This run uses the IHP SG13G2 PDK with a modified .lib file. The gates' delay, capacitance and power values were changed, so the results differ from those of the original IHP SG13G2. The other PDK files (.lef, .gds, wire RC) are unchanged.

==> src/rtl/uart_mem_loader_pkg.sv <==
// Shared command/response codes and FSM state type for the UART memory loader.
package uart_mem_loader_pkg;

  localparam logic [7:0] CMD_WRITE = 8'h57;
  localparam logic [7:0] CMD_READ  = 8'h52;
  localparam logic [7:0] CMD_GO    = 8'h47;
  localparam logic [7:0] RSP_ACK   = 8'h06;
  localparam logic [7:0] RSP_NAK   = 8'h15;

  typedef enum logic [3:0] {
    StIdle,
    StAddr,
    StLen,
    StWdata,
    StWrite,
    StRreq,
    StRwait,
    StRsend,
    StAck,
    StNak
  } state_e;

endpackage

==> src/rtl/uart_mem_loader_timeout.sv <==
// Inter-byte timeout counter: counts enabled idle cycles, flags the last one.
module loader_timeout #(
  parameter int unsigned TIMEOUT_CYCLES = 12_000_000,
  parameter int unsigned TIMER_WIDTH    = $clog2(TIMEOUT_CYCLES)
) (
  input  logic clk,
  input  logic rst,
  input  logic clear,
  input  logic enable,
  output logic expired
);

  localparam logic [TIMER_WIDTH-1:0] LastCount = TIMER_WIDTH'(TIMEOUT_CYCLES - 1);

  logic [TIMER_WIDTH-1:0] count_q;

  assign expired = enable && (count_q == LastCount);

  // Count idle cycles; saturate at the last count so expiry stays asserted.
  always_ff @(posedge clk or posedge rst) begin
    if (rst) begin
      count_q <= '0;
    end else if (clear) begin
      count_q <= '0;
    end else if (enable && !expired) begin
      count_q <= count_q + 1'b1;
    end
  end

endmodule

==> src/rtl/uart_mem_loader.sv <==
// Byte-stream command decoder that drives the memory bus and answers over UART.
module uart_mem_loader
  import uart_mem_loader_pkg::*;
#(
  parameter int unsigned TIMEOUT_CYCLES = 12_000_000,
  parameter int unsigned TIMER_WIDTH    = $clog2(TIMEOUT_CYCLES)
) (
  input  logic        clk,
  input  logic        rst,
  input  logic        rx_valid,
  input  logic [7:0]  rx_data,
  output logic        tx_valid,
  input  logic        tx_ready,
  output logic [7:0]  tx_data,
  output logic        mem_valid,
  output logic        mem_write,
  output logic [3:0]  mem_wmask,
  output logic [31:0] mem_wdata,
  output logic [31:0] mem_addr,
  input  logic [31:0] mem_rdata,
  output logic        bus_owner,
  output logic        go,
  output logic [31:0] go_addr
);

  state_e      state_q, state_d;
  logic [7:0]  cmd_q, cmd_d;
  logic [31:0] addr_q, addr_d;
  logic [15:0] len_q, len_d;
  logic [31:0] data_q, data_d;
  logic [1:0]  cnt_q, cnt_d;
  logic        owner_q, owner_d;
  logic        go_q, go_d;
  logic [31:0] go_addr_q, go_addr_d;

  logic timer_en, timer_clear, timer_expired;

  // Timeout only runs while waiting for bytes of a command.
  assign timer_en    = (state_q == StAddr) || (state_q == StLen) || (state_q == StWdata);
  assign timer_clear = rx_valid || !timer_en;

  loader_timeout #(
    .TIMEOUT_CYCLES(TIMEOUT_CYCLES),
    .TIMER_WIDTH   (TIMER_WIDTH)
  ) u_timeout (
    .clk    (clk),
    .rst    (rst),
    .clear  (timer_clear),
    .enable (timer_en),
    .expired(timer_expired)
  );

  assign mem_addr  = {addr_q[31:2], 2'b00};
  assign mem_wdata = data_q;
  assign bus_owner = owner_q;
  assign go        = go_q;
  assign go_addr   = go_addr_q;

  // State and datapath registers; reset aborts any command silently.
  always_ff @(posedge clk or posedge rst) begin
    if (rst) begin
      state_q   <= StIdle;
      cmd_q     <= '0;
      addr_q    <= '0;
      len_q     <= '0;
      data_q    <= '0;
      cnt_q     <= '0;
      owner_q   <= 1'b0;
      go_q      <= 1'b0;
      go_addr_q <= '0;
    end else begin
      state_q   <= state_d;
      cmd_q     <= cmd_d;
      addr_q    <= addr_d;
      len_q     <= len_d;
      data_q    <= data_d;
      cnt_q     <= cnt_d;
      owner_q   <= owner_d;
      go_q      <= go_d;
      go_addr_q <= go_addr_d;
    end
  end

  // Next-state and output decode; an arriving byte takes priority over expiry.
  always_comb begin
    state_d   = state_q;
    cmd_d     = cmd_q;
    addr_d    = addr_q;
    len_d     = len_q;
    data_d    = data_q;
    cnt_d     = cnt_q;
    owner_d   = owner_q;
    go_d      = 1'b0;
    go_addr_d = go_addr_q;
    mem_valid = 1'b0;
    mem_write = 1'b0;
    mem_wmask = 4'h0;
    tx_valid  = 1'b0;
    tx_data   = 8'h00;
    unique case (state_q)
      StIdle: begin
        if (rx_valid) begin
          if (rx_data == CMD_WRITE || rx_data == CMD_READ || rx_data == CMD_GO) begin
            cmd_d   = rx_data;
            cnt_d   = 2'd0;
            owner_d = 1'b1;
            state_d = StAddr;
          end else begin
            state_d = StNak;
          end
        end
      end
      StAddr: begin
        if (rx_valid) begin
          addr_d = {rx_data, addr_q[31:8]};
          cnt_d  = cnt_q + 2'd1;
          if (cnt_q == 2'd3) begin
            if (cmd_q == CMD_GO) begin
              go_d      = 1'b1;
              go_addr_d = {addr_d[31:2], 2'b00};
              state_d   = StAck;
            end else begin
              state_d = StLen;
            end
          end
        end else if (timer_expired) begin
          state_d = StNak;
        end
      end
      StLen: begin
        if (rx_valid) begin
          len_d = {rx_data, len_q[15:8]};
          if (cnt_q == 2'd1) begin
            cnt_d = 2'd0;
            if (len_d == 16'd0) begin
              state_d = StAck;
            end else if (cmd_q == CMD_WRITE) begin
              state_d = StWdata;
            end else begin
              state_d = StRreq;
            end
          end else begin
            cnt_d = cnt_q + 2'd1;
          end
        end else if (timer_expired) begin
          state_d = StNak;
        end
      end
      StWdata: begin
        if (rx_valid) begin
          data_d = {rx_data, data_q[31:8]};
          cnt_d  = cnt_q + 2'd1;
          if (cnt_q == 2'd3) begin
            state_d = StWrite;
          end
        end else if (timer_expired) begin
          state_d = StNak;
        end
      end
      StWrite: begin
        mem_valid = 1'b1;
        mem_write = 1'b1;
        mem_wmask = 4'hF;
        addr_d    = addr_q + 32'd4;
        len_d     = len_q - 16'd1;
        state_d   = (len_q == 16'd1) ? StAck : StWdata;
      end
      StRreq: begin
        mem_valid = 1'b1;
        state_d   = StRwait;
      end
      StRwait: begin
        data_d  = mem_rdata;
        cnt_d   = 2'd0;
        state_d = StRsend;
      end
      StRsend: begin
        tx_valid = 1'b1;
        tx_data  = data_q[{cnt_q, 3'b000} +: 8];
        if (tx_ready) begin
          cnt_d = cnt_q + 2'd1;
          if (cnt_q == 2'd3) begin
            addr_d  = addr_q + 32'd4;
            len_d   = len_q - 16'd1;
            state_d = (len_q == 16'd1) ? StAck : StRreq;
          end
        end
      end
      StAck: begin
        tx_valid = 1'b1;
        tx_data  = RSP_ACK;
        if (tx_ready) begin
          owner_d = 1'b0;
          state_d = StIdle;
        end
      end
      StNak: begin
        tx_valid = 1'b1;
        tx_data  = RSP_NAK;
        if (tx_ready) begin
          owner_d = 1'b0;
          state_d = StIdle;
        end
      end
      default: state_d = StIdle;
    endcase
  end

endmodule

==> config.mk <==
export PLATFORM = ihp-sg13g2
export DESIGN_NAME = uart_mem_loader
export DESIGN_NICKNAME = d
export VERILOG_FILES = /design/src/rtl/uart_mem_loader_pkg.sv /design/src/rtl/uart_mem_loader_timeout.sv /design/src/rtl/uart_mem_loader.sv
export SDC_FILE = /design/constraint.sdc
export NUM_CORES = 1
export LEC_CHECK = 0
export BUFFER_PORTS_ARGS = -buffer_cell sg13g2_buf_2
export CAP_MARGIN = 25
export CORE_MARGIN = 25
export CORE_UTILIZATION = 35
export DETAILED_ROUTE_END_ITERATION = 10
export GPL_TIMING_DRIVEN = 0
export LIB_FILES = /design/modified/sg13g2_stdcell_typ_1p20V_25C.lib
export PLACE_DENSITY = 0.67
export REMOVE_ABC_BUFFERS = 1
export SKIP_LAST_GASP = 1
export SLEW_MARGIN = 20
export SYNTH_ARGS = -nofsm -noshare
export SYNTH_HDL_FRONTEND = slang
export SYNTH_SLANG_ARGS = --single-unit
==> constraint.sdc <==
create_clock -name clk -period 2 [get_ports clk]
set_input_delay 0.1 -clock clk [delete_from_list [all_inputs] [get_ports clk]]
set_output_delay 0.1 -clock clk [all_outputs]
set_load 0.005 [all_outputs]
==> ihp-sg13g2_excerpts/config.mk <==
# Excerpt of ihp-sg13g2/config.mk
# The design's config.mk overrides what is set with ?=.
export DONT_USE_CELLS += \
sg13g2_lgcp_1 \
sg13g2_sighold \
sg13g2_slgcp_1 \
sg13g2_dfrbp_2
export IO_PLACER_V ?= Metal2
export IO_PLACER_H ?= Metal3
export CORE_MARGIN ?= 17.5
export PLACE_DENSITY ?= 0.65
export MIN_ROUTING_LAYER    ?= Metal2
export MAX_ROUTING_LAYER    ?= Metal5
==> ihp-sg13g2_excerpts/tech.lef <==
# Excerpt of ihp-sg13g2/lef/sg13g2_tech.lef
LAYER Metal2
  TYPE ROUTING ;
  DIRECTION VERTICAL ;
  PITCH 0.48 ;
  WIDTH 0.20 ;
END Metal2
LAYER Metal3
  TYPE ROUTING ;
  DIRECTION HORIZONTAL ;
  PITCH 0.42 ;
  WIDTH 0.20 ;
END Metal3
LAYER Metal4
  TYPE ROUTING ;
  DIRECTION VERTICAL ;
  PITCH 0.48 ;
  WIDTH 0.20 ;
END Metal4
LAYER Metal5
  TYPE ROUTING ;
  DIRECTION HORIZONTAL ;
  PITCH 0.42 ;
  WIDTH 0.20 ;
END Metal5
# Excerpt of ihp-sg13g2/lef/sg13g2_stdcell.lef
SITE CoreSite
  CLASS CORE ;
  SIZE 0.48 BY 3.78 ;
END CoreSite
==> ihp-sg13g2_excerpts/setRC.tcl <==
# Excerpt of ihp-sg13g2/setRC.tcl
# kohm/um and pF/um, for estimates until the routed wires are extracted.
set_layer_rc -layer Metal2 -resistance 2.53519E-03 -capacitance 1.69121E-04
set_layer_rc -layer Metal3 -resistance 1.54329E-03 -capacitance 1.82832E-04
set_layer_rc -layer Metal4 -resistance 6.31424E-04 -capacitance 1.66454E-04
set_layer_rc -layer Metal5 -resistance 6.84051E-04 -capacitance 8.57431E-05
set_wire_rc -signal -resistance 2.07259E-03 -capacitance 1.73072E-04
set_wire_rc -clock -resistance 2.48603E-03 -capacitance 1.44812E-04
==> ihp-sg13g2_excerpts/modified/cells.lib <==
/* modified .lib: these are not the original PDK's values */
/* Excerpt of the modified library that the flow read. Cells: for some kinds of gate, the type with
   the most instances after synthesis (run 1). It also covers part of the worst setup path after
   layout (run 1). Some of that path's arcs have their delay table, with only the index points near
   the path's slews and loads. Where several tables fit an arc's edges, the slowest sets its delay;
   tables that set no delay on this path are left out. The other tables are samples, cut to their
   first index points. Everything else is left out. */
/* /design/modified/sg13g2_stdcell_typ_1p20V_25C.lib (modified) */
library (sg13g2_stdcell_typ_1p20V_25C) {
  delay_model : table_lookup;
  capacitive_load_unit (1,pf);
  leakage_power_unit : "1pW";
  time_unit : "1ns";
  voltage_unit : "1V";
  nom_voltage : 1.2;
  power_lut_template (POWER_7x7ds1) {
    variable_1 : input_transition_time;
    variable_2 : total_output_net_capacitance;
  }
  lu_table_template (TIMING_DELAY_7x7ds1) {
    variable_1 : input_net_transition;
    variable_2 : total_output_net_capacitance;
  }
  power_lut_template (passive_POWER_7x1ds1) {
    variable_1 : input_transition_time;
  }
  cell (sg13g2_a21oi_1) {
    area : 9.072;
    cell_leakage_power : 68.6862;
    pin (Y) {
      direction : "output";
      function : "!((A1*A2)+B1)";
      max_capacitance : 0.3;
    }
    pin (A1) {
      direction : "input";
      capacitance : 0.0029235;
    }
    pin (A2) {
      direction : "input";
      capacitance : 0.00295801;
    }
    pin (B1) {
      direction : "input";
      capacitance : 0.00279194;
    }
  }
  cell (sg13g2_a221oi_1) {
    area : 14.5152;
    pin (Y) {
      direction : "output";
      function : "!((A1*A2)+(B1*B2)+C1)";
      max_capacitance : 0.3;
      timing () {
        related_pin : "C1";
        timing_sense : negative_unate;
        timing_type : combinational;
        when : "(!A1 * !A2 * B1 * !B2)";
        cell_rise (TIMING_DELAY_7x7ds1) {
          index_1 ("0.0186, 0.0966, 0.174");
          index_2 ("0.001, 0.0234");
          values ( \
            "0.0511017, 0.191423", \
            "0.0749561, 0.218551", \
            "0.0918053, 0.245487" \
          );
        }
      }
    }
    pin (A1) {
      direction : "input";
      capacitance : 0.00287755;
    }
    pin (A2) {
      direction : "input";
      capacitance : 0.0029124;
    }
    pin (B1) {
      direction : "input";
      capacitance : 0.00283679;
    }
    pin (B2) {
      direction : "input";
      capacitance : 0.00292997;
    }
    pin (C1) {
      direction : "input";
      capacitance : 0.00277022;
    }
  }
  cell (sg13g2_and2_1) {
    area : 9.072;
    cell_leakage_power : 92.1987;
    pin (X) {
      direction : "output";
      function : "(A*B)";
      max_capacitance : 0.3;
      timing () {
        related_pin : "A";
        timing_sense : positive_unate;
        timing_type : combinational;
        cell_rise (TIMING_DELAY_7x7ds1) {
          index_1 ("0.0186, 0.0966, 0.174");
          index_2 ("0.001, 0.0234");
          values ( \
            "0.0377896, 0.0769967", \
            "0.0561377, 0.0958996", \
            "0.0681783, 0.108411" \
          );
        }
      }
    }
    pin (A) {
      direction : "input";
      capacitance : 0.00195777;
    }
    pin (B) {
      direction : "input";
      capacitance : 0.00195281;
    }
  }
  cell (sg13g2_buf_1) {
    area : 7.2576;
    cell_leakage_power : 61.7775;
    pin (X) {
      direction : "output";
      function : "A";
      max_capacitance : 0.3;
      timing () {
        related_pin : "A";
        timing_sense : positive_unate;
        timing_type : combinational;
        cell_fall (TIMING_DELAY_7x7ds1) {
          index_1 ("0.0186, 0.0966");
          index_2 ("0.0234, 0.039");
          values ( \
            "0.0863128, 0.114219", \
            "0.113709, 0.141668" \
          );
        }
      }
    }
    pin (A) {
      direction : "input";
      capacitance : 0.00185598;
    }
  }
  cell (sg13g2_dfrbpq_1) {
    area : 48.9888;
    cell_leakage_power : 479.885;
    pin (Q) {
      direction : "output";
      function : "IQ";
      max_capacitance : 0.3;
      timing () {
        related_pin : "CLK";
        timing_sense : non_unate;
        timing_type : rising_edge;
        cell_fall (TIMING_DELAY_7x7ds1) {
          index_1 ("0.0186, 0.0966");
          index_2 ("0.001, 0.0234, 0.039");
          values ( \
            "0.152742, 0.207027, 0.241294", \
            "0.189975, 0.244384, 0.278787" \
          );
        }
      }
    }
    pin (CLK) {
      direction : "input";
      capacitance : 0.00202187;
      internal_power () {
        rise_power (passive_POWER_7x1ds1) {
          index_1 ("0.0186, 0.0966, 0.174");
          values ( \
            "0.00883744, 0.0085284, 0.00854952" \
          );
        }
      }
    }
    pin (D) {
      direction : "input";
      capacitance : 0.00103632;
    }
    pin (RESET_B) {
      direction : "input";
      capacitance : 0.00371326;
    }
    ff (IQ,IQN) {
      clear : "RESET_B'";
      clocked_on : "CLK";
      next_state : "D";
    }
  }
  cell (sg13g2_inv_1) {
    area : 5.4432;
    cell_leakage_power : 58.593;
    pin (Y) {
      direction : "output";
      function : "!(A)";
      max_capacitance : 0.3;
      timing () {
        related_pin : "A";
        timing_sense : negative_unate;
        timing_type : combinational;
        cell_rise (TIMING_DELAY_7x7ds1) {
          index_1 ("0.0186, 0.0966");
          index_2 ("0.001, 0.0234, 0.039");
          values ( \
            "0.0183026, 0.0755582, 0.114042", \
            "0.0354517, 0.113367, 0.153384" \
          );
        }
      }
    }
    pin (A) {
      direction : "input";
      capacitance : 0.00226529;
    }
  }
  cell (sg13g2_mux2_1) {
    area : 18.144;
    cell_leakage_power : 285.753;
    pin (X) {
      direction : "output";
      function : "(!S*A0)+(S*A1)";
      max_capacitance : 0.3;
      timing () {
        related_pin : "A0";
        timing_sense : positive_unate;
        timing_type : combinational;
        cell_rise (TIMING_DELAY_7x7ds1) {
          index_1 ("0.0186, 0.0966, 0.174");
          index_2 ("0.001, 0.0234");
          values ( \
            "0.0660981, 0.125182", \
            "0.0958103, 0.155173", \
            "0.116029, 0.176139" \
          );
        }
      }
      internal_power () {
        related_pin : "S";
        rise_power (POWER_7x7ds1) {
          index_1 ("0.0186, 0.0966, 0.174");
          index_2 ("0.001, 0.0234");
          values ( \
            "0.00671681, 0.00699845", \
            "0.00664922, 0.00691658", \
            "0.00662613, 0.0068411" \
          );
        }
      }
    }
    pin (A0) {
      direction : "input";
      capacitance : 0.002002;
    }
    pin (A1) {
      direction : "input";
      capacitance : 0.00207692;
    }
    pin (S) {
      direction : "input";
      capacitance : 0.00363622;
    }
  }
  cell (sg13g2_nand2_1) {
    area : 7.2576;
    cell_leakage_power : 82.8705;
    pin (Y) {
      direction : "output";
      function : "!(A*B)";
      max_capacitance : 0.3;
    }
    pin (A) {
      direction : "input";
      capacitance : 0.00268391;
    }
    pin (B) {
      direction : "input";
      capacitance : 0.00276965;
    }
  }
  cell (sg13g2_nand2b_1) {
    area : 9.072;
    pin (Y) {
      direction : "output";
      function : "!(!A_N*B)";
      max_capacitance : 0.3;
      timing () {
        related_pin : "A_N";
        timing_sense : positive_unate;
        timing_type : combinational;
        cell_rise (TIMING_DELAY_7x7ds1) {
          index_1 ("0.0966, 0.174, 0.3294");
          index_2 ("0.001, 0.0234");
          values ( \
            "0.0504102, 0.0893762", \
            "0.0628202, 0.102143", \
            "0.0803067, 0.120951" \
          );
        }
        cell_fall (TIMING_DELAY_7x7ds1) {
          index_1 ("0.0186, 0.0966");
          index_2 ("0.0234, 0.039");
          values ( \
            "0.0936247, 0.131431", \
            "0.112977, 0.150875" \
          );
        }
      }
    }
    pin (A_N) {
      direction : "input";
      capacitance : 0.00208523;
    }
    pin (B) {
      direction : "input";
      capacitance : 0.00281359;
    }
  }
  cell (sg13g2_nor2_1) {
    area : 7.2576;
    cell_leakage_power : 77.1189;
    pin (Y) {
      direction : "output";
      function : "!(A+B)";
      max_capacitance : 0.3;
      timing () {
        related_pin : "A";
        timing_sense : negative_unate;
        timing_type : combinational;
        cell_rise (TIMING_DELAY_7x7ds1) {
          index_1 ("0.0186, 0.0966, 0.174, 0.3294");
          index_2 ("0.001, 0.0234, 0.039");
          values ( \
            "0.0377531, 0.155625, 0.236426", \
            "0.0590495, 0.183636, 0.264709", \
            "0.0706212, 0.208076, 0.290183", \
            "0.0847843, 0.251068, 0.33895" \
          );
        }
      }
    }
    pin (A) {
      direction : "input";
      capacitance : 0.00215888;
    }
    pin (B) {
      direction : "input";
      capacitance : 0.00207253;
    }
  }
  cell (sg13g2_o21ai_1) {
    area : 9.072;
    cell_leakage_power : 116.509;
    pin (Y) {
      direction : "output";
      function : "!((A1+A2)*B1)";
      max_capacitance : 0.3;
      timing () {
        related_pin : "A1";
        timing_sense : negative_unate;
        timing_type : combinational;
        cell_rise (TIMING_DELAY_7x7ds1) {
          index_1 ("0.0186, 0.0966, 0.174");
          index_2 ("0.001, 0.0234, 0.039");
          values ( \
            "0.0655047, 0.219154, 0.324364", \
            "0.0934413, 0.250911, 0.356399", \
            "0.111606, 0.27809, 0.383963" \
          );
        }
      }
      internal_power () {
        related_pin : "B1";
        rise_power (POWER_7x7ds1) {
          index_1 ("0.0186, 0.0966");
          index_2 ("0.001, 0.0234");
          values ( \
            "0.00139817, 0.00182217", \
            "0.00127155, 0.00162731" \
          );
        }
      }
    }
    pin (A1) {
      direction : "input";
      capacitance : 0.0032704;
    }
    pin (A2) {
      direction : "input";
      capacitance : 0.00324038;
    }
    pin (B1) {
      direction : "input";
      capacitance : 0.00311334;
    }
  }
  cell (sg13g2_or2_1) {
    area : 9.072;
    cell_leakage_power : 98.8097;
    pin (X) {
      direction : "output";
      function : "(A+B)";
      max_capacitance : 0.3;
      timing () {
        related_pin : "A";
        timing_sense : positive_unate;
        timing_type : combinational;
        cell_rise (TIMING_DELAY_7x7ds1) {
          index_1 ("0.0186, 0.0966, 0.174");
          index_2 ("0.001, 0.0234, 0.039");
          values ( \
            "0.0349474, 0.0758514, 0.10278", \
            "0.0579888, 0.0992174, 0.126179", \
            "0.0728481, 0.114616, 0.141552" \
          );
        }
      }
    }
    pin (A) {
      direction : "input";
      capacitance : 0.00244406;
    }
    pin (B) {
      direction : "input";
      capacitance : 0.00227415;
    }
  }
  cell (sg13g2_tielo) {
    area : 7.2576;
    cell_leakage_power : 43.9645;
    pin (L_LO) {
      direction : "output";
      function : "0";
    }
  }
  cell (sg13g2_xor2_1) {
    area : 14.5152;
    cell_leakage_power : 205.147;
    pin (X) {
      direction : "output";
      function : "(A^B)";
      max_capacitance : 0.3;
      timing () {
        related_pin : "A";
        timing_sense : non_unate;
        timing_type : combinational;
        cell_rise (TIMING_DELAY_7x7ds1) {
          index_1 ("0.0186, 0.0966, 0.174");
          index_2 ("0.001, 0.0234, 0.039");
          values ( \
            "0.0487427, 0.158254, 0.233257", \
            "0.0724919, 0.185727, 0.260974", \
            "0.0870255, 0.208853, 0.284731" \
          );
        }
      }
    }
    pin (A) {
      direction : "input";
      capacitance : 0.00482603;
    }
    pin (B) {
      direction : "input";
      capacitance : 0.00431391;
    }
  }
}
# results with the modified .lib
# Word-level counts from Yosys, hierarchy flattened
# Index checks and enable logic that the tools add are counted.
dict set report word_totals {
  inputBits 44
  register_bits 150
  word_cells 124
}
dict set report op_classes {
  n_shift 1
  eq_ne 30
  muxes 50
  reduce_logical 29
  n_addsub 4
}
# op count
set op_table {}
lappend op_table {{2-to-1 mux 32 bit} 4}
lappend op_table {{one-hot mux 32 bit (3 select lines)} 1}
lappend op_table {{2-to-1 mux 4 bit} 17}
lappend op_table {{one-hot mux 32 bit (2 select lines)} 1}
lappend op_table {{2-to-1 mux 16 bit} 3}
lappend op_table {{2-to-1 mux 24 bit} 2}
lappend op_table {{one-hot mux 16 bit (3 select lines)} 1}
lappend op_table {{equality test 8 x 7 -> 1 bit (second input constant)} 5}
lappend op_table {{one-hot mux 4 bit (9 select lines)} 1}
lappend op_table {{adder 32 x 3 -> 32 bit (second input constant)} 1}
lappend op_table {{indexed part select 32 x 6 -> 8 bit} 1}
lappend op_table {{adder 24 x 1 -> 24 bit (second input constant)} 1}
lappend op_table {{equality test 24 bit (second input constant)} 1}
lappend op_table {{one-hot mux 8 bit (3 select lines)} 1}
lappend op_table {{equality test 16 x 1 -> 1 bit (second input constant)} 1}
lappend op_table {{equality test 4 x 3 -> 1 bit (second input constant)} 4}
lappend op_table {{zero test 16 bit} 1}
lappend op_table {{AND reduction 4 bit} 4}
lappend op_table {{subtractor 16 x 1 -> 16 bit (second input constant)} 1}
lappend op_table {{inequality test 2 bit (second input constant)} 7}
lappend op_table {{2-to-1 mux 2 bit} 6}
lappend op_table {{2-to-1 mux 1 bit} 10}
lappend op_table {{one-hot mux 2 bit (5 select lines)} 1}
lappend op_table {{inequality test 3 x 2 -> 1 bit (second input constant)} 3}
lappend op_table {{other kinds (22)} 36}

# Depth between registers and ports, before layout
# Gate-level depths: netlist (run 1).
dict set report logic_depth {
  word_depth 8
  ltp_mapped 11
}

# Hierarchy
# A second synthesis (run 1) with hierarchy kept.
dict set report unflattened {
  cells_unflattened 918
  area_unflattened_um2 15292.4
}
# module instances cells_per_inst seq_area_each_um2 area_per_inst_um2
set modules_own_cells {}
lappend modules_own_cells {uart_mem_loader 1 781 6074.6 13000.8}
lappend modules_own_cells {loader_timeout 1 137 1175.7 2291.6}

# Worst setup path before layout (run 1)
# Ideal clock, no wire load.
dict set report synth_path {
  kind {register to register}
  from {reg addr_q[2]}
  to {reg addr_q[29]}
  setup_ps 116
  path_buffers 2
  synth_period_minus_slack_ps 1026
  arrival_time_ps 910
  path_stages_with_launch 9
  slack_ps 974
  cell_sequence {dfrbpq_1 -> buf_8 -> nand3_1 -> buf_4 -> nor4_2 -> and4_1 -> nand4_1 -> mux2_1 -> a21o_1}
}
dict set report synth_between {
  elab_chain_cells 4
}
# element line_no
set synth_lines {}
lappend synth_lines {{start: declaration} uart_mem_loader.sv:28} ;# logic [31:0] addr_q, addr_d;
lappend synth_lines {{start signal: assignment} uart_mem_loader.sv:74} ;# addr_q <= addr_d;
lappend synth_lines {{adder 32 x 3 -> 32 bit *} {uart_mem_loader.sv:164, uart_mem_loader.sv:183}}
lappend synth_lines {{2-to-1 mux 32 bit} uart_mem_loader.sv:182} ;# if (cnt_q == 2'd3) begin
lappend synth_lines {{2-to-1 mux 32 bit} uart_mem_loader.sv:180} ;# if (tx_ready) begin
lappend synth_lines {{one-hot mux 32 bit (3 select lines) *} uart_mem_loader.sv:100} ;# unique case (state_q)
# Mark *: on every way between the ends. The rest lies on a longest branch, timed or not. The select of a mux whose other input is x is not followed.
# A chain may end at the register's enable or synchronous reset.

# Final worst setup path (run 1)
dict set report layout_path {
  from {reg state_q[3]}
  to {reg data_q[3] (netlist: mem_wdata[3])}
}
dict set report layout_between {
  elab_chain_cells 3
  word_cells_on_any_way 6
  classes_between {3 x eq/ne; 1 x mux; 2 x reduce/logical}
}
# element line_no
set layout_lines {}
lappend layout_lines {{start: declaration} uart_mem_loader.sv:26} ;# state_e state_q, state_d;
lappend layout_lines {{start signal: assignment} uart_mem_loader.sv:62} ;# state_q <= StIdle;
lappend layout_lines {{start signal: assignment} uart_mem_loader.sv:72} ;# state_q <= state_d;
lappend layout_lines {{equality test 4 x 2 -> 1 bit / equality test 4 x 3 -> 1 bit (equally long branches)} uart_mem_loader.sv:100}
lappend layout_lines {{inequality test 2 bit (no source line) / nonzero test 2 bit (equally long branches)} n/a}
lappend layout_lines {{AND reduction 2 bit (no source line)} n/a}
lappend layout_lines {{end signal: assignment} uart_mem_loader.sv:76} ;# data_q <= data_d;
lappend layout_lines {{end: declaration} uart_mem_loader.sv:30} ;# logic [31:0] data_q, data_d;
# Parallel ways exist; a longest one is shown, timed or not.

# Cells and area after synthesis (run 1), for the excerpt's cell types
# lib_cell count total_area_um2
set synth_cells_by_type {}
lappend synth_cells_by_type {dfrbpq_1 148 7250.3}
lappend synth_cells_by_type {o21ai_1 124 1124.9}
lappend synth_cells_by_type {buf_1 70 508.0}
lappend synth_cells_by_type {nor2_1 67 486.3}
lappend synth_cells_by_type {a21oi_1 60 544.3}
lappend synth_cells_by_type {nand2_1 55 399.2}
lappend synth_cells_by_type {inv_1 50 272.2}
lappend synth_cells_by_type {mux2_1 35 635.0}
lappend synth_cells_by_type {and2_1 18 163.3}
lappend synth_cells_by_type {nand2b_1 16 145.2}
lappend synth_cells_by_type {a221oi_1 13 188.7}
lappend synth_cells_by_type {xor2_1 12 174.2}
lappend synth_cells_by_type {or2_1 9 81.6}
lappend synth_cells_by_type {tielo 1 7.3}
lappend synth_cells_by_type {{other types (24)} 252 3070.3}
lappend synth_cells_by_type {{all cells} 930 15050.8}

# Worst setup path after layout (run 1), arc by arc
# Extracted parasitics: loads include the wires, and delays are computed at the effective capacitance, not at the whole load.
dict set report layout_path_start {
  kind {register to register}
  launch_clock_arrival_ns 0.2613
}
# lib_cell arc edges wire_delay_in_ns input_slew_ns output_load_pF cell_delay_ns t_out_ns
set layout_path_arcs {}
lappend layout_path_arcs {dfrbpq_1 {CLK to Q} {rise to fall} 0.0000 0.0207 0.0103 0.1763 0.4376}
lappend layout_path_arcs {buf_1 {A to X} {fall to fall} 0.0000 0.0398 0.0357 0.1152 0.5528}
lappend layout_path_arcs {nand2b_1 {A_N to Y} {fall to fall} 0.0007 0.0928 0.0312 0.1307 0.6842}
lappend layout_path_arcs {nor2_1 {A to Y} {fall to rise} 0.0005 0.1103 0.0048 0.0823 0.7671}
lappend layout_path_arcs {buf_1 {A to X} {rise to rise} 0.0001 0.0582 0.0330 0.1267 0.8938}
lappend layout_path_arcs {buf_1 {A to X} {rise to rise} 0.0014 0.1122 0.0368 0.1524 1.0476}
lappend layout_path_arcs {buf_2 {A to X} {rise to rise} 0.0002 0.1243 0.0435 0.1346 1.1824}
lappend layout_path_arcs {buf_1 {A to X} {rise to rise} 0.0007 0.0788 0.0362 0.1416 1.3247}
lappend layout_path_arcs {nand2b_1 {A_N to Y} {rise to rise} 0.0002 0.1224 0.0025 0.0571 1.3821}
lappend layout_path_arcs {buf_1 {A to X} {rise to rise} 0.0000 0.0217 0.0277 0.1025 1.4846}
lappend layout_path_arcs {buf_1 {A to X} {rise to rise} 0.0002 0.0950 0.0429 0.1621 1.6470}
lappend layout_path_arcs {buf_1 {A to X} {rise to rise} 0.0005 0.1437 0.0393 0.1651 1.8125}
lappend layout_path_arcs {nor2_1 {B to Y} {rise to fall} 0.0007 0.1325 0.0035 0.0522 1.8655}
lappend layout_path_arcs {a221oi_1 {C1 to Y} {fall to rise} 0.0000 0.0347 0.0024 0.0649 1.9304}
dict set report layout_path_end {
  arrival_time_ns 1.9305
  required_ns 2.1262
  slack_ns 0.1957
}

# results with the modified .lib
==> results_dict.tcl, run 1 <==
set metrics [dict create \
    grt_pass1_vias 7894 \
    path_clk_slew_ps 20 \
    chipHeight_um 257 \
    fin_nets 1204 \
    peakVddDrop_mv 15.6 \
    grt_start_max_net_pins 17 \
    h-tree-depth 5 \
    hpwl_mm 29.2 \
    vias_per_cell 6.67 \
    max_freq_mhz 554 \
    place_congestion 0.516 \
    max_stage_delay_ps 180 \
    outcome "finished, violations left" \
    end_kind "flop" \
    synth_area_leader_cell "dfrbpq_1" \
    leakagePower_nw 1230 \
    cts_buffers 49 \
    fin_worst_skew_ps 15.5 \
    synth_seq_cells 148 \
    tightest_slew_ps 378 \
    synth.avg_cell_area_um2 16.2 \
    critPathArrivalTime_ps 1930 \
    crit_chain "buf_1 > nand2b_1 > nor2_1 > buf_1 > buf_1 > buf_2 > buf_1 > nand2b_1 > buf_1 > buf_1 > buf_1 > nor2_1 > a221oi_1" \
    taps 0 \
    die_w_um 257 \
    p_int_w 0.00782 \
    startpoint_type "flop" \
    pwr-share-seq_pct 41.4 \
    clock-root-buffer "buf_8" \
    cts_setup_buffers 0 \
    ys_seq_area_share_pct 48.2 \
    grt_antenna_before_repair 0 \
    drtIter0Drc 557 \
    synth.most_common_cell "dfrbpq_1" \
    grt_pass1_wl_mm 57.8 \
    critical_path_class "flop to flop" \
    clockBufferDepth 3 \
    relSlewSlack_pct 84.9 \
    cts_sinks 148 \
    slew_violations 0 \
    synth_top_area_share_pct 48.2 \
    io_pins 157 \
    holdWs_ps 26.6 \
    drt_wl_total_mm 38.3 \
    path_buf_inv 8 \
    syn2layout_area_growth_pct 21.4 \
    cp_top_family "buffers and inverters" \
    cap_violations 0 \
    period_minus_slack_ps 1800 \
    cp_slowest_cell "dfrbpq_1" \
    power.density_nw_per_um2 615 \
    p_comb_share_pct 28.5 \
    syn_inst 930 \
    grt_use_total_pct 7.60 \
    ant_nets 0 \
    final_cell_count_no_fill 1170 \
    switching_share_pct 30.4 \
    wl_metal2_mm 20.7 \
    insertion_delay_ps 270 \
    place_ws_ps 173 \
    vias 7799 \
    dr_wl_metal4_mm 1.67 \
    synth_area_leaders "dfrbpq_1, o21ai_1, mux2_1" \
    dieArea_um2 66200 \
    fin_crit_sh_pct 90.2 \
    hold_path.class "primary input to flop" \
    postSynth.topFlopCell "dfrbpq_1" \
    hold_violations 0 \
    synthesis.area_um2 15100 \
    critical_path.most_common_cell "buf_1" \
    drv_fanout 1 \
    core_area_um2 42200 \
    route.metal3.wl_mm 15.9 \
    dr.pass1.iters 4 \
    rsz0062_at_grt "no" \
    post_synth_num_cell_types 38 \
    finalSetupTns_ps 0 \
    nFillCells 2527 \
    crit_fanout 8 \
    violations "max-fanout violations" \
    setup_violations 0 \
    power.switching_w 0.00341 \
    dp_cells 1084 \
    required_ps 2130 \
    cts_tree "built" \
    fin_ws_ps 196 \
    start_util_pct 35.6 \
    power_frac_clock_pct 30.1 \
    drive_gt1_share_pct 19.5 \
    ys_top_cells_by_count "dfrbpq_1, o21ai_1, buf_1" \
    drc 0 \
    portBuffers 152 \
    wl_per_cell_um 32.7 \
    num_rows 54 \
    grt_overflow 0 \
    diodes 0 \
    ys_warn_count 1 \
]
==> per-layer routing <==
layer	up-vias	GRT usage (%)	part of all wire (%)
Metal4	0	0.369	4.4
Metal3	274	11.3	41
Metal2	3703	19.6	54
Metal1	3822	-	-
Metal5	-	0	0
==> flip-flops by register name, indices dropped and copies added (netlist names) <==
register and flops:
cmd_q 8, go 1, cnt_q 2, go_addr 30
u_timeout.count_q 24, addr_q 30, state_q 4, mem_wdata 32
bus_owner 1, len_q 16
==> through the flow <==
stage | power (W) | instance area (um^2) | utilization (%)
after floorplan | 0.00618 | 14000 | -
after detailed placement | 0.00776 | 16200 | 38.5
after global routing | 0.0118 | 18300 | 43.3
after CTS | 0.0112 | 18200 | 43.2
after global placement | 0.00746 | 15400 | 36.5
final | 0.0112 | 18300 | 43.3
==> cells in the final DEF (no fill, tap or decap), drive strengths merged, types with 9 or more instances in the layout <==
cell type,n
a21o,13
a21oi,61
a221oi,13
a22oi,40
and2,18
and4,12
buf,331
dfrbpq,148
dlygate4sd3,25
inv,51
mux2,35
nand2,56
nand2b,16
nand3,39
nand4,16
nor2,70
nor2b,9
nor3,17
nor4,15
o21ai,124
or2,9
xnor2,9
xor2,12
==> tightest hold or removal path: stages <==
cell	delay [ps]
buf_2	40
a22oi_1	50
o21ai_1	40
==> power by group through the flow <==
stage | sequential [W] | combinational (W) | clock, W
global route | 0.00474 | 0.00355 | 0.00355
global placement | 0.00485 | 0.00261 | 0
finish | 0.00465 | 0.00320 | 0.00338
floorplan | 0.00461 | 0.00156 | 0
CTS | 0.00464 | 0.00315 | 0.00340
detailed placement | 0.00465 | 0.00311 | 0
==> what timing repair did <==
action                     CTS  global route
setup endpoints to repair    0             3
hold buffers                23             2
hold endpoints to repair    23             2
resized for setup            0             1
==> cell families after synthesis <==
kind of cell | Yosys count | synth area share [%]
other | 1 | 0.0482
AO/OA/AOI/OAI | 251 | 16.4
flip-flops | 148 | 48.2
AND/OR/NAND/NOR | 296 | 18.2
XOR/XNOR | 21 | 2.03
buffers and inverters | 170 | 8.90
multiplexers | 43 | 6.24
==> final timing paths <==
| kind | slack [ps] | start | cells past startpoint | endpoint |
|---|---|---|---|---|
| setup / recovery | 200 | state_q[3] | 13 | mem_wdata[3] |
| hold / removal | 30 | mem_rdata[8] | 3 | mem_wdata[8] |
| setup reg to reg | 200 | state_q[3] | 13 | mem_wdata[3] |
| hold reg to reg | 230 | cmd_q[7] | 1 | cmd_q[7] |
| max in group asynchronous | 1240 | rst | 7 | go |
| min in group asynchronous | 260 | rst | 4 | mem_wdata[3] |
==> area by class of cell <==
type                       count  area [um^2]  area share (%)
clock buffer                  61         1610            8.83
inverter                      51          279            1.53
multi-input combinational    611         6460            35.3
sequential                   148         7250            39.7
tie                            4         29.0           0.159
timing repair buffer         295         2650            14.5
No activity file was read; power rests on OpenSTA's default activity.
==> run 2, diff against run 1 <==
--- a/config.mk
+++ b/config.mk
@@ -5,14 +5,14 @@
 export SDC_FILE = /design/constraint.sdc
 export NUM_CORES = 1
 export LEC_CHECK = 0
-export BUFFER_PORTS_ARGS = -buffer_cell sg13g2_buf_2
 export CAP_MARGIN = 25
 export CORE_MARGIN = 25
 export CORE_UTILIZATION = 35
 export DETAILED_ROUTE_END_ITERATION = 10
+export DONT_BUFFER_PORTS = 1
 export GPL_TIMING_DRIVEN = 0
 export LIB_FILES = /design/modified/sg13g2_stdcell_typ_1p20V_25C.lib
-export PLACE_DENSITY = 0.67
+export PLACE_DENSITY = 0.62
 export REMOVE_ABC_BUFFERS = 1
 export SKIP_LAST_GASP = 1
 export SLEW_MARGIN = 20
# results with the modified .lib
==> run 2 against run 1 <==
  * The run still ends with max-fanout violations unresolved
  * Critical path type unchanged
  * Via count is 5.5% lower
  * Clock power hardly changed
  * Sequential power is 4% higher
  * Global-route usage hardly changed
  * Utilization is 2.6 points lower
  * First-iteration DRC count is 6.8% lower
==> results_dict.tcl, run 2 (same netlist as run 1, synthesis figures left out) <==
set metrics [dict create \
    dieArea_um2 66200 \
    finalSetupTns_ps 0 \
    power.density_nw_per_um2 629 \
    drv_fanout 1 \
    grt_antenna_before_repair 0 \
    setup_violations 0 \
    clock-root-buffer "buf_8" \
    drt_wl_total_mm 38.1 \
    peakVddDrop_mv 12.8 \
    cts_sinks 148 \
    portBuffers 0 \
    ant_nets 0 \
    fin_area_um2 17200 \
    final_cell_mix "dfrbpq_1, o21ai_1, buf_1, nor2_1, a21oi_1" \
    required_ps 2140 \
    cp_slowest_cell "buf_1" \
    cp_top_family "buffers and inverters" \
    path_clk_slew_ps 20 \
    fin_worst_skew_ps 3.38 \
    drc 0 \
    syn2layout_area_growth_pct 14.2 \
    hold_path_startpoint "rx_valid" \
    rsz0062_at_grt "no" \
    cts_setup_buffers 0 \
    drtIter0Drc 519 \
    tightest_slew_ps 412 \
    max_freq_mhz 571 \
    grt_pass1_vias 7299 \
    wl_per_cell_um 36.7 \
    chipHeight_um 257 \
    violations "max-fanout violations" \
    clockBufferDepth 3 \
    critPathArrivalTime_ps 1890 \
    end_kind "flop" \
    grt_use_total_pct 7.55 \
    insertion_delay_ps 270 \
    r2r-start "cnt_q[0]" \
    crit_fanout 8 \
    hpwl_mm 27.7 \
    largest_reg_flops 32 \
    io_pins 157 \
    period_minus_slack_ps 1750 \
    cts_buffers 49 \
    critical_path_class "flop to flop" \
    num_rows 54 \
    vias_per_cell 7.12 \
    outcome "finished, violations left" \
    crit_start "cnt_q[0]" \
    placed_area_um2 14800 \
    grt_pass1_wl_mm 56.3 \
    grt_overflow 0 \
    hold_violations 0 \
    dr.pass1.iters 4 \
    grt_start_max_net_pins 17 \
    cts_tree "built" \
    vias 7372 \
    leakagePower_nw 1280 \
    relSlewSlack_pct 83.6 \
    start_util_pct 35.6 \
    taps 0 \
    place_congestion 0.513 \
    h-tree-depth 5 \
    fin_nets 1068 \
    startpoint_type "flop" \
    critical_path.most_common_cell "buf_1" \
    path_buf_inv 5 \
    core_area_um2 42200 \
    fin_crit_sh_pct 87.6 \
    drive_gt1_share_pct 7.25 \
    hold_path.class "primary input to flop" \
    max_stage_delay_ps 220 \
    cap_violations 0 \
    slew_violations 0 \
    crit_chain "buf_1 > buf_1 > nand3_1 > o21ai_1 > a22oi_1 > nor2_2 > buf_1 > buf_1 > buf_1 > o21ai_1 > o21ai_1" \
    final_common_cell "dfrbpq_1" \
    die_w_um 257 \
]
## run 2: cell types whose count changed in the layout (fill, tap and decap cells not counted)
| cell | before | now |
|---|---|---|
| antennanp | 0 | 2 |
| buf_1 | 117 | 115 |
| dlygate4sd3_1 | 25 | 44 |
| buf_2 | 165 | 12 |
## run 2: area by class of cell
class                      instances  area, um^2
fill                            2561       25000
sequential                       148        7250
multi-input combinational        611        6460
clock buffer                      61        1610
timing repair buffer             159        1550
inverter                          51         279
tie                                4        29.0
antenna                            2        10.9
## run 2: final timing paths
path	end	slack (ps)	cells after the start
max in group asynchronous	addr_q[15]	1310	6
min in group asynchronous	len_q[6]	210	3
setup / recovery	addr_q[2]	250	11
setup reg to reg	addr_q[2]	250	11
hold / removal	state_q[3]	20	3
hold reg to reg	cmd_q[7]	230	1
## run 2: repair_timing
| item | in CTS | in global routing |
|---|---|---|
| hold endpoints to repair | 59 | 0 |
| resized for setup | 0 | 0 |
| hold buffers | 44 | 0 |
## run 2: stage by stage
stage / instances / power, W / hold WS [ps] / util [%] / setup WS, ps
floorplan: 814 / 0.00618 / 180 / - / 40.8
global placement: 814 / 0.00706 / 183 / 33.2 / -1000
detailed placement: 929 / 0.00732 / 185 / 35.2 / 294
CTS: 1034 / 0.0108 / 15.3 / 40.7 / 273
global route: 1034 / 0.0114 / 25.1 / 40.7 / 143
finish: 1036 / 0.0108 / 17.8 / 40.7 / 247
## run 2: routing by layer
layer / vias up / GRT usage [%] / wire length [um]
Metal5: - / 0 / 0
Metal4: 0 / 0.277 / 1590
Metal3: 224 / 11.3 / 16200
Metal2: 3587 / 19.5 / 20300
Metal1: 3561 / - / -
## run 2: where the power goes
group	internal, W	switching (W)
clock network	0.00245	0.000933
logic	0.000929	0.00168
registers	0.00414	0.000690
## run 2: worst min-delay path, stage by stage
cell	delay [ps]
nor2_2	50
a21oi_1	40
a22oi_1	50
